--- config.mk ---
export PLATFORM = asap7
export DESIGN_NAME = nic_inject_queue
export DESIGN_NICKNAME = d
export VERILOG_FILES = /design/src/rtl/nic_inject_queue.sv
export SDC_FILE = /design/constraint.sdc
export NUM_CORES = 1
export LEC_CHECK = 0
export BUFFER_PORTS_ARGS = -buffer_cell BUFx2_ASAP7_75t_R
export CAP_MARGIN = 20
export CELL_PAD_IN_SITES_DETAIL_PLACEMENT = 1
export CELL_PAD_IN_SITES_GLOBAL_PLACEMENT = 2
export CORE_MARGIN = 3
export CORE_UTILIZATION = 41
export CORNER = BC
export DETAILED_ROUTE_END_ITERATION = 6
export GPL_TIMING_DRIVEN = 0
export PLACE_DENSITY = 0.91
export SLEW_MARGIN = 20
export SYNTH_ARGS = -nofsm -noshare
export SYNTH_HDL_FRONTEND = slang
export SYNTH_SLANG_ARGS = --single-unit
--- constraint.sdc ---
# times in ps, capacitances in fF
create_clock -name clk -period 240 [get_ports clk]
set_input_delay 24 -clock clk [delete_from_list [all_inputs] [get_ports clk]]
set_output_delay 24 -clock clk [all_outputs]
set_load 2 [all_outputs]
--- src/rtl/nic_inject_queue.sv ---
// nic_inject_queue
// ----------------
// This is the injection queue at the network interface. It sits just upstream
// of the router's input pipeline registers. Flits from the local PE are
// buffered here. The head flit is offered to the router's injection port with
// first-word-fall-through timing.
//
// Optional feature macro: NIC_INJ_STARVE_EN
//   When it is defined, a head-of-line wait counter drives 'starve'.
//   When it is undefined, 'starve' is tied low.
//
// Ports:
//   clk        - single clock; all state changes on the rising edge
//   reset      - synchronous, active-high reset
//   in_flit    - flit from the PE
//   in_valid   - PE presents in_flit
//   in_ready   - queue can accept a flit this cycle (not full)
//   out_flit   - head flit offered to the router (0 when empty)
//   out_valid  - a head flit is present
//   out_grant  - router consumes the head flit this cycle
//   count      - current occupancy, 0..DEPTH
//   starve     - head flit has waited STARVE_LIMIT cycles
module nic_inject_queue #(
  parameter int DATA_WIDTH   = 64,
  parameter int DEPTH        = 8,
  parameter int CNT_WIDTH    = 4,
  parameter int STARVE_LIMIT = 15
) (
  input  logic                  clk,
  input  logic                  reset,
  input  logic [DATA_WIDTH-1:0] in_flit,
  input  logic                  in_valid,
  output logic                  in_ready,
  output logic [DATA_WIDTH-1:0] out_flit,
  output logic                  out_valid,
  input  logic                  out_grant,
  output logic [CNT_WIDTH-1:0]  count,
  output logic                  starve
);

  localparam int PTR_W = $clog2(DEPTH);

  // Reject parameter combinations that would silently break pointer wrap,
  // the occupancy range or the 8-bit wait counter.
  generate
    if (DEPTH < 2 || (DEPTH & (DEPTH - 1)) != 0) begin : g_badDepth
      $error("nic_inject_queue: DEPTH must be a power of 2 and at least 2");
    end
    if (CNT_WIDTH != PTR_W + 1) begin : g_badCntWidth
      $error("nic_inject_queue: CNT_WIDTH must equal log2(DEPTH)+1");
    end
    if (STARVE_LIMIT < 1 || STARVE_LIMIT > 255) begin : g_badLimit
      $error("nic_inject_queue: STARVE_LIMIT must be in 1..255");
    end
  endgenerate

  logic [DATA_WIDTH-1:0] r_mem [DEPTH];
  logic [PTR_W-1:0]      r_wrPtr;
  logic [PTR_W-1:0]      r_rdPtr;
  logic [CNT_WIDTH-1:0]  r_count;
  logic                  w_write;
  logic                  w_read;

  // Handshake status comes only from the registered count. Because of this, a
  // full queue refuses a new flit even when a grant frees a slot in the same
  // cycle. This keeps in_ready off the router's grant timing path.
  assign in_ready  = (r_count != CNT_WIDTH'(DEPTH));
  assign out_valid = (r_count != '0);
  assign w_write   = in_valid && in_ready;
  assign w_read    = out_valid && out_grant;
  assign out_flit  = out_valid ? r_mem[r_rdPtr] : '0;
  assign count     = r_count;

  // Pointer and occupancy bookkeeping. Pointers are exactly log2(DEPTH) bits
  // wide, so they wrap on their own. Reset discards everything queued. It also
  // overrides any write or grant in the same cycle.
  always_ff @(posedge clk) begin
    if (reset) begin
      r_wrPtr <= '0;
      r_rdPtr <= '0;
      r_count <= '0;
    end else begin
      if (w_write) begin
        r_wrPtr <= r_wrPtr + PTR_W'(1);
      end
      if (w_read) begin
        r_rdPtr <= r_rdPtr + PTR_W'(1);
      end
      case ({w_write, w_read})
        2'b10:   r_count <= r_count + CNT_WIDTH'(1);
        2'b01:   r_count <= r_count - CNT_WIDTH'(1);
        default: r_count <= r_count;
      endcase
    end
  end

  // Flit storage is deliberately left unreset. The out_flit mux already hides
  // stale entries whenever the queue is empty.
  always_ff @(posedge clk) begin
    if (w_write && !reset) begin
      r_mem[r_wrPtr] <= in_flit;
    end
  end

`ifdef NIC_INJ_STARVE_EN
  localparam logic [7:0] LIMIT = 8'(STARVE_LIMIT);

  logic [7:0] r_waitCnt;
  logic [7:0] w_waitNext;
  logic       r_starve;

  // The wait counter counts cycles in which the head flit is offered but not
  // taken, and it saturates at the limit. A read or an empty queue restarts it.
  always_comb begin
    w_waitNext = r_waitCnt;
    if (w_read || !out_valid) begin
      w_waitNext = '0;
    end else if (r_waitCnt != LIMIT) begin
      w_waitNext = r_waitCnt + 8'd1;
    end
  end

  // starve is computed from the next counter value and then registered. As a
  // result, it drops on the same edge that consumes the starving flit.
  always_ff @(posedge clk) begin
    if (reset) begin
      r_waitCnt <= '0;
      r_starve  <= 1'b0;
    end else begin
      r_waitCnt <= w_waitNext;
      r_starve  <= (w_waitNext == LIMIT);
    end
  end

  assign starve = r_starve;
`else
  assign starve = 1'b0;
`endif

endmodule

After elaboration in Yosys (flattened, before gate mapping). Memories as Yosys holds them, arrays and structs flattened. A register that Yosys moved wholly into a read port is not among the register bits. Index checks and enable logic that the tools add are counted.

Memories: 1. Output and inout bits: 71. Register bits after elaboration: 10. Bits of input ports: 68. Word-level logic and storage cells: 23. Memory bits (writable): 512.

Memory list: r_mem (words 8, bits a word 64, read ports 1, clocked after memory_dff 1, write ports 1, line 57) `logic [DATA_WIDTH-1:0] r_mem [DEPTH];`.

$add $sub $neg: 4. Muxes and demuxes: 6. Reductions and logical operators: 6. Eq/ne operators: 3.

Operators with widths (count): two-way mux 64 bit (1); one-hot mux 4 bit (2 select lines) (1); adder 3 x 1 -> 3 bit (second input constant) (2); two-way mux 3 bit (2); adder 4 x 1 -> 4 bit (second input constant) (1); != test 4 bit (second input constant) (1); nonzero test 4 bit (1); subtractor 4 x 1 -> 4 bit (second input constant) (1); logical AND 1 bit (3); equality test 2 x 1 -> 1 bit (second input constant) (1); equality test 2 bit (second input constant) (1); two-way mux 1 bit (2); nonzero test 2 bit (1); zero test 1 bit (1).

Longest topological paths before layout. Gate-level depths: netlist (run 1).

Word-level depth: 5. Mapped depth: 10. Mapped depth without buffers: 8.

Least setup slack after synthesis (run 1). No wires, ideal clock.

Path kind: reg-to-reg. Start: reg r_count[1] (netlist: count[1]). End: reg r_count[2] (netlist: count[2]). Setup time: 14.9 ps. Stages on the path, launching flop included: 10. Period minus slack after synthesis: 221.6 ps. Arrival: 206.7 ps. Data required time: 225.1 ps. Path buffers: 1. Path slack: 18.4 ps. Path through: DFFHQNx1 -> AND4x1 -> INVx1 -> BUFx2 -> AND3x1 -> FAx1 -> INVx1 -> AND4x1 -> OR3x1 -> AOI21x1.

Cells in the longest elaborated chain, start to end: 4. Elaborated cells on any way between the ends: 10. Those cells by class: add/sub: 2; eq/ne: 3; mux: 1; reduce/logical: 4.

RTL lines: from (decl) (line 60) `logic [CNT_WIDTH-1:0] r_count;`; from (signal assigned) (line 90) `2'b10: r_count <= r_count + CNT_WIDTH'(1);`; from (signal assigned) (line 91) `2'b01: r_count <= r_count - CNT_WIDTH'(1);`; from (signal assigned) (line 92) `default: r_count <= r_count;`; != test 4 bit / nonzero test 4 bit (equally long branches) (line 67, 68); logical AND 1 bit (on tied branches) (line 69, 70); equality test 2 x 1 -> 1 bit / equality test 2 bit (equally long branches) (line 89) `case ({w_write, w_read})`; one-hot mux 4 bit (2 select lines) / nonzero test 2 bit (equally long branches).

Parallel ways exist; a longest one is shown, timed or not. A chain may end at the register's enable or synchronous reset.

==> summary.md, run 1 <==
| Metric | Value |
|---|---|
| WP data arrival | 282 ps |
| Internal power | 8.35 mW |
| Placed cell area | 369 sq um |
| Mapped Cells | 2800 |
| Crit Path Max Fanout | 10 |
| Row count | 107 |
| Final nets | 3266 |
| Power density over the cells | 30200 mW/mm^2 |
| Clock sink count | 525 |
| Pin count of the biggest net entering global routing | 25 |
| Final instance area | 404 sq um |
| Final Wtd Congestion | 0.595 |
| Area Growth Syn to Fin | 15.0% |
| Yosys warns | 1 |
| TritonCTS buffer count | 28 |
| Antenna-violating nets left | 0 |
| Overflow after GRT | 0 |
| Routed len/inst | 2.72 um |
| Part of the power in registers | 39.5% |
| Maximum vdd ir drop | 11.3 mV |
| Outcome | finished with violations |
| CTS tree | done |
| Full die area | 0.00125 sq mm |
| Clk slew on worst S/H paths | 20 ps |
| Slew @ Worst Pin | 87.3 ps |
| Fin Hold WS | 4.71 ps |
| Setup-failing EPs final | 85 |
| Origin of the critical flop-to-flop path | count[2] |
| Final Cycle Share | 128% |
| Distinct cells, synth | 26 |
| Post-Syn Area | 352 sq um |
| Sw Share | 31.6% |
| Clk pwr share | 22.8% |
| RSZ-0062 raised after global routing | true |
| Fin cells | 3487 |
| Static leakage | 282 nW |
| Final hold viol count | 0 |
| Crit start category | flip-flop |
| CTS root buf | BUFx8 |
| Die H | 35.3 um |
| Initial cell density of the core | 41.7% |
| HP Class | input pin to flip-flop |
| First-pass GRT wire length | 14.0 mm |
| Total power | 12.2 mW |
| Dpl ws | -19.6 ps |
| Flop2flop setup slack | -4 ps |
| IO Port Bufs | 136 |
| Number of diodes | 0 |
| CP max stage cell | DFFHQNx1 |
| First drt pass iteration count | 4 |
| Hold_sp | in_flit[12] |
| Logic gate share of total power | 37.7% |
| Worst hold endpoint | r_mem[3][12] |
| CTS H-tree lvls | 1 |
| Relative slew slack | 72.7% |
| # IOs | 139 |
| Clock Latency Late Sink | 78 ps |
| Fmax | 3270 MHz |
| Core footprint | 844 sq um |
| Final TNS setup | -3940 ps |
| Vias in the first global route | 24.9k |
| Die Wd | 35.3 um |
| Post-layout min period | 306 ps |
| Fin. max-slew vios | 0 |
| Sequential element share of the synthesized area | 43.5% |
| R2R cell count | 8 |
| Violated checks | setup timing |
| Clock skew after layout | 8.95 ps |
| Wirelength, routed | 9.47 mm |
| 1st-iter DRT viols | 500 |
| # DRC | 0 |
| Placed cell count | 3204 |
| GRT Util Overall | 8.80% |
| R2r endpoint | r_mem[7][32] |
| Worst setup margin | -66.1 ps |
| HPWL after DPL | 6.77 mm |
| Post-layout util | 47.9% |
| Maximum clock path buffer count | 3 |
| Vias/cell | 7.47 |
| Syn Area/Cell | 0.126 sq um |
| Total of max-cap violations | 0 |
| Cells on Worst Hold Path | 5 |
| NetSw | 3.85 mW |
| Slowest stage delay, CP | 45 ps |
| Fraction of layout cells with a size suffix above 1 | 36.5% |
| Post CTS Setup Buffer Count | 0 |
| FF+latch count, synth | 525 |
| Syn_nets | 2869 |
| CP Class | flip-flop to output port |
| Via count | 26.1k |
| Crit path cell chain | BUFx6f, BUFx6f, BUFx12f, NAND2x1, OA211x2, OR3x1, AND3x1, BUFx2 |
| CP most frequent cell | BUFx6f |
| CP endpoint kind | output port |
| Req. time, crit path | 216 ps |
==> synth_stat cells <==
master / n / area, sq um
AND2x2: 4 / 0.350
AND3x1: 72 / 6.30
AND4x1: 5 / 0.510
AO21x1: 256 / 22.4
AOI21x1: 1 / 0.117
BUFx12f: 7 / 1.84
BUFx2: 172 / 12.5
BUFx3: 34 / 2.97
BUFx4f: 5 / 0.583
BUFx6f: 7 / 1.02
DFFHQNx1: 525 / 153
FAx1: 1 / 0.204
INVx1: 271 / 11.9
NAND2x1: 518 / 45.3
NAND3x2: 1 / 0.292
NOR2x1: 257 / 22.5
OA211x2: 259 / 30.2
OA21x2: 256 / 26.1
OAI21x1: 3 / 0.350
OR2x2: 4 / 0.350
OR3x1: 131 / 11.5
OR4x1: 2 / 0.204
OR5x1: 3 / 0.350
TIELOx1: 1 / 0.0437
XNOR2x2: 4 / 0.642
XOR2x2: 1 / 0.160
==> routing by layer <==
metal  wire length [um]  global-route usage [%]
M6                    0                       0
M5                  240                    1.48
M7                    0                       0
M2                 3760                    19.8
M4                  782                    1.93
M3                 4690                    19.0
==> repair_timing <==
item	4_1_cts	5_1_grt
cloned	0	3
endpoints found under the hold margin	525	0
endpoints found under the setup margin	88	286
resized for setup	117	39
pin swaps	1	5
hold buffers	228	0
==> power by group through the flow <==
stage	clock network, mW	registers, mW	logic [mW]
floorplan	0	4.89	3.27
global placement	0	4.92	4.25
detailed placement	0	4.94	4.30
CTS	2.79	4.83	4.57
global route	2.89	4.86	4.80
finish	2.78	4.83	4.60
==> worst max path at each step <==
stage | startpoint | endpoint | slack [ps] | depth (start not counted)
final | flip-flop | out_flit[29] | -66 | 8
after global routing | flip-flop | out_flit[43] | -78 | 8
after CTS | flip-flop | out_flit[29] | -67 | 7
after detailed placement | flip-flop | out_flit[29] | -20 | 8
after global placement | flip-flop | out_flit[29] | -18 | 8
after floorplan | count[1] | count[2] | 18 | 9
==> registers in the layout, indices dropped and copies added (netlist names), named ones only <==
name     flops
r_wrPtr      3
r_mem      512
r_rdPtr      3
count        4
==> cell usage in the layout, fill, tap and decap left out, types with 5 or more instances in the layout <==
cell type / synthesis / layout
AND3x1: 72 / 72
BUFx2: 172 / 476
AND4x1: 5 / 5
INVx1: 271 / 270
NOR2x1: 257 / 257
BUFx12f: 7 / 17
DFFHQNx1: 525 / 523
BUFx4f: 5 / 25
AO21x1: 256 / 256
OA211x2: 259 / 259
NAND2x1: 518 / 518
BUFx6f: 7 / 30
BUFx16f: 0 / 26
BUFx3: 34 / 53
OA21x2: 256 / 256
BUFx24: 0 / 6
OR3x1: 131 / 131
==> area by class of cell <==
| type | count | area, sq um |
|---|---|---|
| plain buffers | 225 | 23.2 |
| clock buffers | 48 | 13.3 |
| clock inverters | 4 | 0.321 |
| fillers | 5603 | 440 |
| inverters | 271 | 11.9 |
| multi-input cells | 1778 | 168 |
| flip-flops and latches | 525 | 153 |
| well taps | 268 | 7.81 |
| tie cells | 1 | 0.0437 |
| repair buffers | 367 | 27.0 |
==> worst max-delay path, delay by kind of cell, from the launching register on <==
kind,cells,cell delay (ps)
flip-flops,1,45
buffers and inverters,4,79
AND/OR/NAND/NOR,3,46
AO/OA/AOI/OAI,1,26
==> logic make-up after synthesis <==
kind of cell / count (synthesis) / share of synthesized area, %
adder cells (fa/ha/maj): 1 / 0.0580
AND/OR/NAND/NOR: 997 / 24.9
AO/OA/AOI/OAI: 775 / 22.5
other: 1 / 0.0124
buffers and inverters: 496 / 8.76
XOR/XNOR: 5 / 0.228
flip-flops: 525 / 43.5
Note: power is estimated with default switching activity, not from simulation.
==> run 2, diff against run 1 <==
--- a/config.mk
+++ b/config.mk
@@ -5,16 +5,17 @@
 export SDC_FILE = /design/constraint.sdc
 export NUM_CORES = 1
 export LEC_CHECK = 0
-export BUFFER_PORTS_ARGS = -buffer_cell BUFx2_ASAP7_75t_R
+export BUFFER_PORTS_ARGS = -buffer_cell BUFx4_ASAP7_75t_R
 export CAP_MARGIN = 20
 export CELL_PAD_IN_SITES_DETAIL_PLACEMENT = 1
 export CELL_PAD_IN_SITES_GLOBAL_PLACEMENT = 2
+export CORE_ASPECT_RATIO = 0.75
 export CORE_MARGIN = 3
 export CORE_UTILIZATION = 41
 export CORNER = BC
 export DETAILED_ROUTE_END_ITERATION = 6
 export GPL_TIMING_DRIVEN = 0
-export PLACE_DENSITY = 0.91
+export PLACE_DENSITY_LB_ADDON = 0.1
 export SLEW_MARGIN = 20
 export SYNTH_ARGS = -nofsm -noshare
 export SYNTH_HDL_FRONTEND = slang
==> summary.md, run 2 (synthesized netlist as in run 1, its figures left out) <==
| Metric | Value |
|---|---|
| Fraction of layout cells with a size suffix above 1 | 36.8% (+0.28 points) |
| Final TNS setup | -6151 ps (-2211 ps) |
| Slowest stage delay, CP | 40 ps (-5 ps) |
| Clock skew after layout | 8.65 ps (-0.302 ps) |
| RSZ-0062 raised after global routing | true |
| Outcome | finished with violations |
| Maximum vdd ir drop | 9.33 mV (-17%) |
| Req. time, crit path | 216 ps (about the same) |
| Slew @ Worst Pin | 83.8 ps (-3.56 ps) |
| Area Growth Syn to Fin | 16.5% |
| HP Class | input pin to flip-flop |
| Final nets | 3276 (+0.31%) |
| Final hold viol count | 0 (unchanged) |
| Logic gate share of total power | 40.3% (+2.6 points) |
| Worst hold endpoint | r_mem[2][50] |
| Clk slew on worst S/H paths | 18 ps (about the same) |
| Placed cell count | 3169 (-1.1%) |
| Violated checks | setup timing |
| Cell family with most CP delay | buffers and inverters |
| CP max stage cell | DFFHQNx1 |
| Flop2flop setup slack | -35 ps (-31 ps) |
| Initial cell density of the core | 41.5% (-0.17 points) |
| Crit Path Max Fanout | 10 (unchanged) |
| # DRC | 0 (unchanged) |
| Most common cell after layout, fill and taps aside | DFFHQNx1 |
| Internal power | 8.76 mW (+4.9%) |
| Maximum clock path buffer count | 3 (unchanged) |
| WP data arrival | 277 ps (-5 ps) |
| Part of the power in registers | 38.0% (-1.5 points) |
| Most used routing layer | M2 |
| CP endpoint kind | output port |
| 1st-iter DRT viols | 451 (-9.8%) |
| Clock Latency Late Sink | 77 ps (about the same) |
| R2r endpoint | r_mem[7][18] |
| Antenna-violating nets left | 0 (unchanged) |
| Dpl ws | -20.4 ps (-0.808 ps) |
| Number of diodes | 0 (unchanged) |
| Vias in the first global route | 24.3k (-2.6%) |
| # IOs | 139 (unchanged) |
| Routed len/inst | 2.84 um (+4.7%) |
| Wirelength, routed | 9.83 mm (+3.8%) |
| Hold_sp | in_flit[50] |
| Static leakage | 289 nW (+2.4%) |
| CP Class | flip-flop to output port |
| Setup-failing EPs final | 346 (+310%) |
| Fin cells | 3460 (-0.77%) |
| IO Port Bufs | 136 (unchanged) |
| Final Wtd Congestion | 0.566 (-5.0%) |
| TritonCTS buffer count | 27 (-3.6%) |
| First-pass GRT wire length | 14.3 mm (+2.2%) |
| Cells on Worst Hold Path | 5 (unchanged) |
| Power density over the cells | 30900 mW/mm^2 (+2.6%) |
| Crit path cell chain | BUFx6f, BUFx6f, BUFx6f, NAND2x1, OA211x2, OR3x1, AND3x1, BUFx4 |
| GRT M2 Usage | 23.3% (+3.5 points) |
| Total power | 12.7 mW (+3.9%) |
| CTS H-tree lvls | 1 (unchanged) |
| Sw Share | 30.9% (-0.63 points) |
| Worst setup margin | -60.9 ps (+5.19 ps) |
| Grt M4 use | 2.04% (+0.10 points) |
| Final Cycle Share | 125% (-2.2 points) |
| CTS tree | done |
| Clk pwr share | 21.8% (-1.0 points) |
| Post-layout min period | 301 ps (-5.19 ps) |
| Clock sink count | 525 (unchanged) |
| Relative slew slack | 73.8% (+1.1 points) |
| Origin of the critical flop-to-flop path | count[2] |
| Die H | 31.4 um (-11%) |
| Fin. max-slew vios | 0 (unchanged) |
| Most frequent cells in the layout | DFFHQNx1 (523), NAND2x1 (517), BUFx2 (333) |
| Pin count of the biggest net entering global routing | 27 (+8.0%) |
| NetSw | 3.92 mW (+1.8%) |
| GRT Util Overall | 9.03% (+0.23 points) |
| HPWL after DPL | 7.13 mm (+5.4%) |
| Overflow after GRT | 0 (unchanged) |
| Core footprint | 847 sq um (+0.41%) |
| Via count | 26.1k (+0.18%) |
| Vias/cell | 7.54 (+0.97%) |
| Fmax | 3320 MHz (+1.7%) |
| CTS root buf | BUFx8 |
| Crit path buffers/inverters | 4 (unchanged) |
| First drt pass iteration count | 4 (unchanged) |
| Biggest register | r_mem |
| M3 Usage GRT | 17.3% (-1.7 points) |
| Max reg flops | 512 (unchanged) |
| R2R cell count | 9 (+1) |
| Full die area | 0.00125 sq mm (+0.29%) |
| Die Wd | 39.8 um (+13%) |
| Total of max-cap violations | 0 (unchanged) |
| CP most frequent cell | BUFx6f |
| Crit start category | flip-flop |
| Row count | 93 (-13%) |
[run 2: metrics by stage]
| stage | util [%] | hold WS, ps | area, sq um |
|---|---|---|---|
| floorplan | - | 27.6 | 352 |
| global placement | 43.9 | 39.8 | 372 |
| detailed placement | 43.9 | 40.4 | 372 |
| CTS | 48.0 | 2.30 | 407 |
| global route | 48.4 | 0.886 | 410 |
| finish | 48.4 | 8.18 | 410 |
[run 2: how the worst max path moves through the flow]
stage | to | slack, ps | cells past startpoint
3_5_place_dp | out_flit[38] | -20 | 8
5_1_grt | out_flit[3] | -72 | 8
3_3_place_gp | out_flit[38] | -18 | 8
6_report | out_flit[35] | -61 | 8
4_1_cts | out_flit[36] | -66 | 7
2_1_floorplan | count[2] | 18 | 9
[run 2: layer usage]
metal / wire length, um / up-vias
M6: 0 / 0
M5: 192 / 0
M2: 4430 / 14800
M4: 784 / 143
M7: 0 / -
M1: - / 9992
M3: 4420 / 1213
[run 2: timing repair]
item / 4_1_cts / 5_1_grt
hold buffers: 231 / 0
hold endpoints to repair: 524 / 0
cloned: 2 / 2
resized for setup: 137 / 63
setup buffers: 0 / 7
endpoints found under the setup margin: 156 / 372
pin swaps: 3 / 6
[run 2: power groups by stage]
stage                     sequential, mW  combinational [mW]  clock [mW]
after CTS                           4.83                4.89        2.79
after global placement              4.92                4.52           0
after detailed placement            4.93                4.55           0
after floorplan                     4.89                3.27           0
final                               4.82                5.11        2.76
after global routing                4.85                5.32        2.87
[run 2: final cells by class]
class | count | area [sq um]
buffer | 225 | 24.0
clock buffer | 44 | 12.9
tie | 1 | 0.0437
inverter | 271 | 11.9
fill | 5560 | 438
tap | 233 | 6.79
clock inverter | 5 | 0.685
timing repair buffer | 378 | 32.5
multi-input combinational | 1778 | 168
sequential | 525 | 153
[run 2: worst reg2reg max path, stage delays in order, from the launching register on]
cell and delay (ps):
DFFHQNx1 39, BUFx6f 17, BUFx3 15, NAND3x2 14, OAI21x1 28, OR5x1 49, BUFx12f 22, BUFx12f 47
NAND2x1 20, OA21x2 16
==> run 3, diff against run 2 <==
--- a/config.mk
+++ b/config.mk
@@ -10,7 +10,6 @@
 export CELL_PAD_IN_SITES_DETAIL_PLACEMENT = 1
 export CELL_PAD_IN_SITES_GLOBAL_PLACEMENT = 2
 export CORE_ASPECT_RATIO = 0.75
-export CORE_MARGIN = 3
 export CORE_UTILIZATION = 41
 export CORNER = BC
 export DETAILED_ROUTE_END_ITERATION = 6
==> summary.md, run 3 (synthesized netlist as in run 1, its figures left out) <==
| Metric | Value |
|---|---|
| Post-layout min period | 299 ps (-1.46 ps) |
| Setup-failing EPs final | 87 (-75%) |
| HPWL after DPL | 6.81 mm (-4.6%) |
| Fmax | 3340 MHz (+0.49%) |
| HP Class | input pin to flip-flop |
| Pin count of the biggest net entering global routing | 25 (-7.4%) |
| CP endpoint kind | output port |
| Outcome | finished with violations |
| Max reg flops | 512 (unchanged) |
| Core footprint | 847 sq um (unchanged) |
| First drt pass iteration count | 4 (unchanged) |
| R2R cell count | 10 (+1) |
| Maximum clock path buffer count | 3 (unchanged) |
| Row count | 93 (unchanged) |
| Final nets | 3282 (+0.18%) |
| WP data arrival | 275 ps (about the same) |
| CTS tree | done |
| Req. time, crit path | 216 ps (about the same) |
| Antenna-violating nets left | 0 (unchanged) |
| Maximum vdd ir drop | 8.27 mV (-11%) |
| Final hold viol count | 0 (unchanged) |
| Via count | 26.1k (+0.12%) |
| Relative slew slack | 74.1% (+0.28 points) |
| Clock skew after layout | 13.8 ps (+5.12 ps) |
| Area Growth Syn to Fin | 17.2% |
| Routed len/inst | 2.77 um (-2.5%) |
| Final Cycle Share | 125% (-0.61 points) |
| Fraction of layout cells with a size suffix above 1 | 37.0% (+0.21 points) |
| R2r endpoint | r_mem[3][50] |
| Clk slew on worst S/H paths | 18 ps (about the same) |
| Clock Latency Late Sink | 82 ps (+5 ps) |
| Crit Path Max Fanout | 10 (unchanged) |
| Wirelength, routed | 9.60 mm (-2.3%) |
| Worst setup margin | -59.5 ps (+1.46 ps) |
| CP Class | flip-flop to output port |
| Violated checks | setup timing |
| 1st-iter DRT viols | 471 (+4.4%) |
| Overflow after GRT | 0 (unchanged) |
| # IOs | 139 (unchanged) |
| Total of max-cap violations | 0 (unchanged) |
| Flop2flop setup slack | -5 ps (+30 ps) |
| Vias in the first global route | 24.3k (+0.082%) |
| Most frequent cells in the layout | DFFHQNx1 (523), NAND2x1 (512), BUFx2 (316) |
| TritonCTS buffer count | 28 (+3.7%) |
| Most common cell after layout, fill and taps aside | DFFHQNx1 |
| # DRC | 0 (unchanged) |
| Hold_sp | in_flit[58] |
| Vias/cell | 7.54 (about the same) |
| Initial cell density of the core | 41.5% (unchanged) |
| Slew @ Worst Pin | 82.9 ps (-0.912 ps) |
| Biggest register | r_mem |
| Static leakage | 296 nW (+2.4%) |
| Origin of the critical flop-to-flop path | count[1] |
| Fin. max-slew vios | 0 (unchanged) |
| Full die area | 980 sq um (-22%) |
| Worst hold endpoint | r_mem[7][58] |
| Clock sink count | 525 (unchanged) |
| Final Wtd Congestion | 0.567 (+0.21%) |
| Number of diodes | 0 (unchanged) |
| Die Wd | 35.8 um (-10%) |
| CTS root buf | BUFx8 |
| GRT Util Overall | 11.3% (+2.3 points) |
| Die H | 27.4 um (-13%) |
| IO Port Bufs | 136 (unchanged) |
| Cells on Worst Hold Path | 5 (unchanged) |
| RSZ-0062 raised after global routing | true |
| Post-layout util | 48.6% (+0.28 points) |
| First-pass GRT wire length | 14.0 mm (-1.9%) |
| Power density over the cells | 30300 mW/mm^2 (-2.2%) |
| Crit start category | flip-flop |
| CTS H-tree lvls | 1 (unchanged) |
| Fin Hold WS | 5.88 ps (-2.30 ps) |
run 3: layer usage:
| metal | GRT usage (%) | routed length, um | up-vias |
|---|---|---|---|
| M1 | - | - | 10000 |
| M2 | 31.3 | 4560 | 14800 |
| M3 | 21.0 | 4170 | 1180 |
| M4 | 1.67 | 692 | 140 |
| M5 | 1.45 | 176 | 0 |
| M6 | 0 | 0 | 0 |
| M7 | 0 | 0 | - |
run 3: report_power, final:
part | switching [mW] | internal, mW | leakage, nW
clock network | 1.20 | 1.50 | 12.8
registers | 0.481 | 4.34 | 71.7
logic | 2.18 | 2.78 | 212
total | 3.87 | 8.62 | 296
run 3: final cells by class:
cell class,instances,area [sq um]
Sequential cell,525,153
Inverter,271,11.9
Tie cell,1,0.0437
Fill cell,5522,435
Timing Repair Buffer,384,33.7
Buffer,224,25.3
Tap cell,233,6.79
Clock buffer,48,12.7
Multi-Input combinational cell,1778,168
Clock inverter,2,0.496
run 3: metrics by stage:
stage | instance area (sq um) | TNS [ps] | worst slack [ps] | power [mW] | instances
CTS | 410 | -3912 | -63.4 | 12.5 | 3463
finish | 412 | -3564 | -59.5 | 12.5 | 3466
floorplan | 352 | 0 | 18.4 | 8.16 | 2800
detailed placement | 372 | -1219 | -16.7 | 9.44 | 3169
global placement | 372 | -990 | -16.5 | 9.39 | 3169
global route | 412 | -4800 | -73.0 | 12.8 | 3466
run 3: worst max path at each step:
stage	to	slack (ps)	cells past startpoint	start
2_1_floorplan	count[2]	18	9	count[1]
3_3_place_gp	out_flit[60]	-17	8	flip-flop
3_5_place_dp	out_flit[59]	-17	8	flip-flop
4_1_cts	out_flit[29]	-63	8	flip-flop
5_1_grt	out_flit[0]	-73	7	flip-flop
6_report	out_flit[1]	-59	8	flip-flop
run 3: repair_timing:
action | 4_1_cts | 5_1_grt
pin swaps | 7 | 2
endpoints found under the setup margin | 222 | 303
hold buffers | 224 | 0
gates cloned | 6 | 3
setup buffers | 15 | 0
hold endpoints to repair | 525 | 0
gates resized for setup | 208 | 44
run 3: critical path, stage by stage, from the launching register on:
cell      delay, ps
DFFHQNx1         40
BUFx6f           20
BUFx6f           22
BUFx12f          18
NAND2x1           7
OA211x2          26
OR3x1            22
AND3x1           17
BUFx4            21
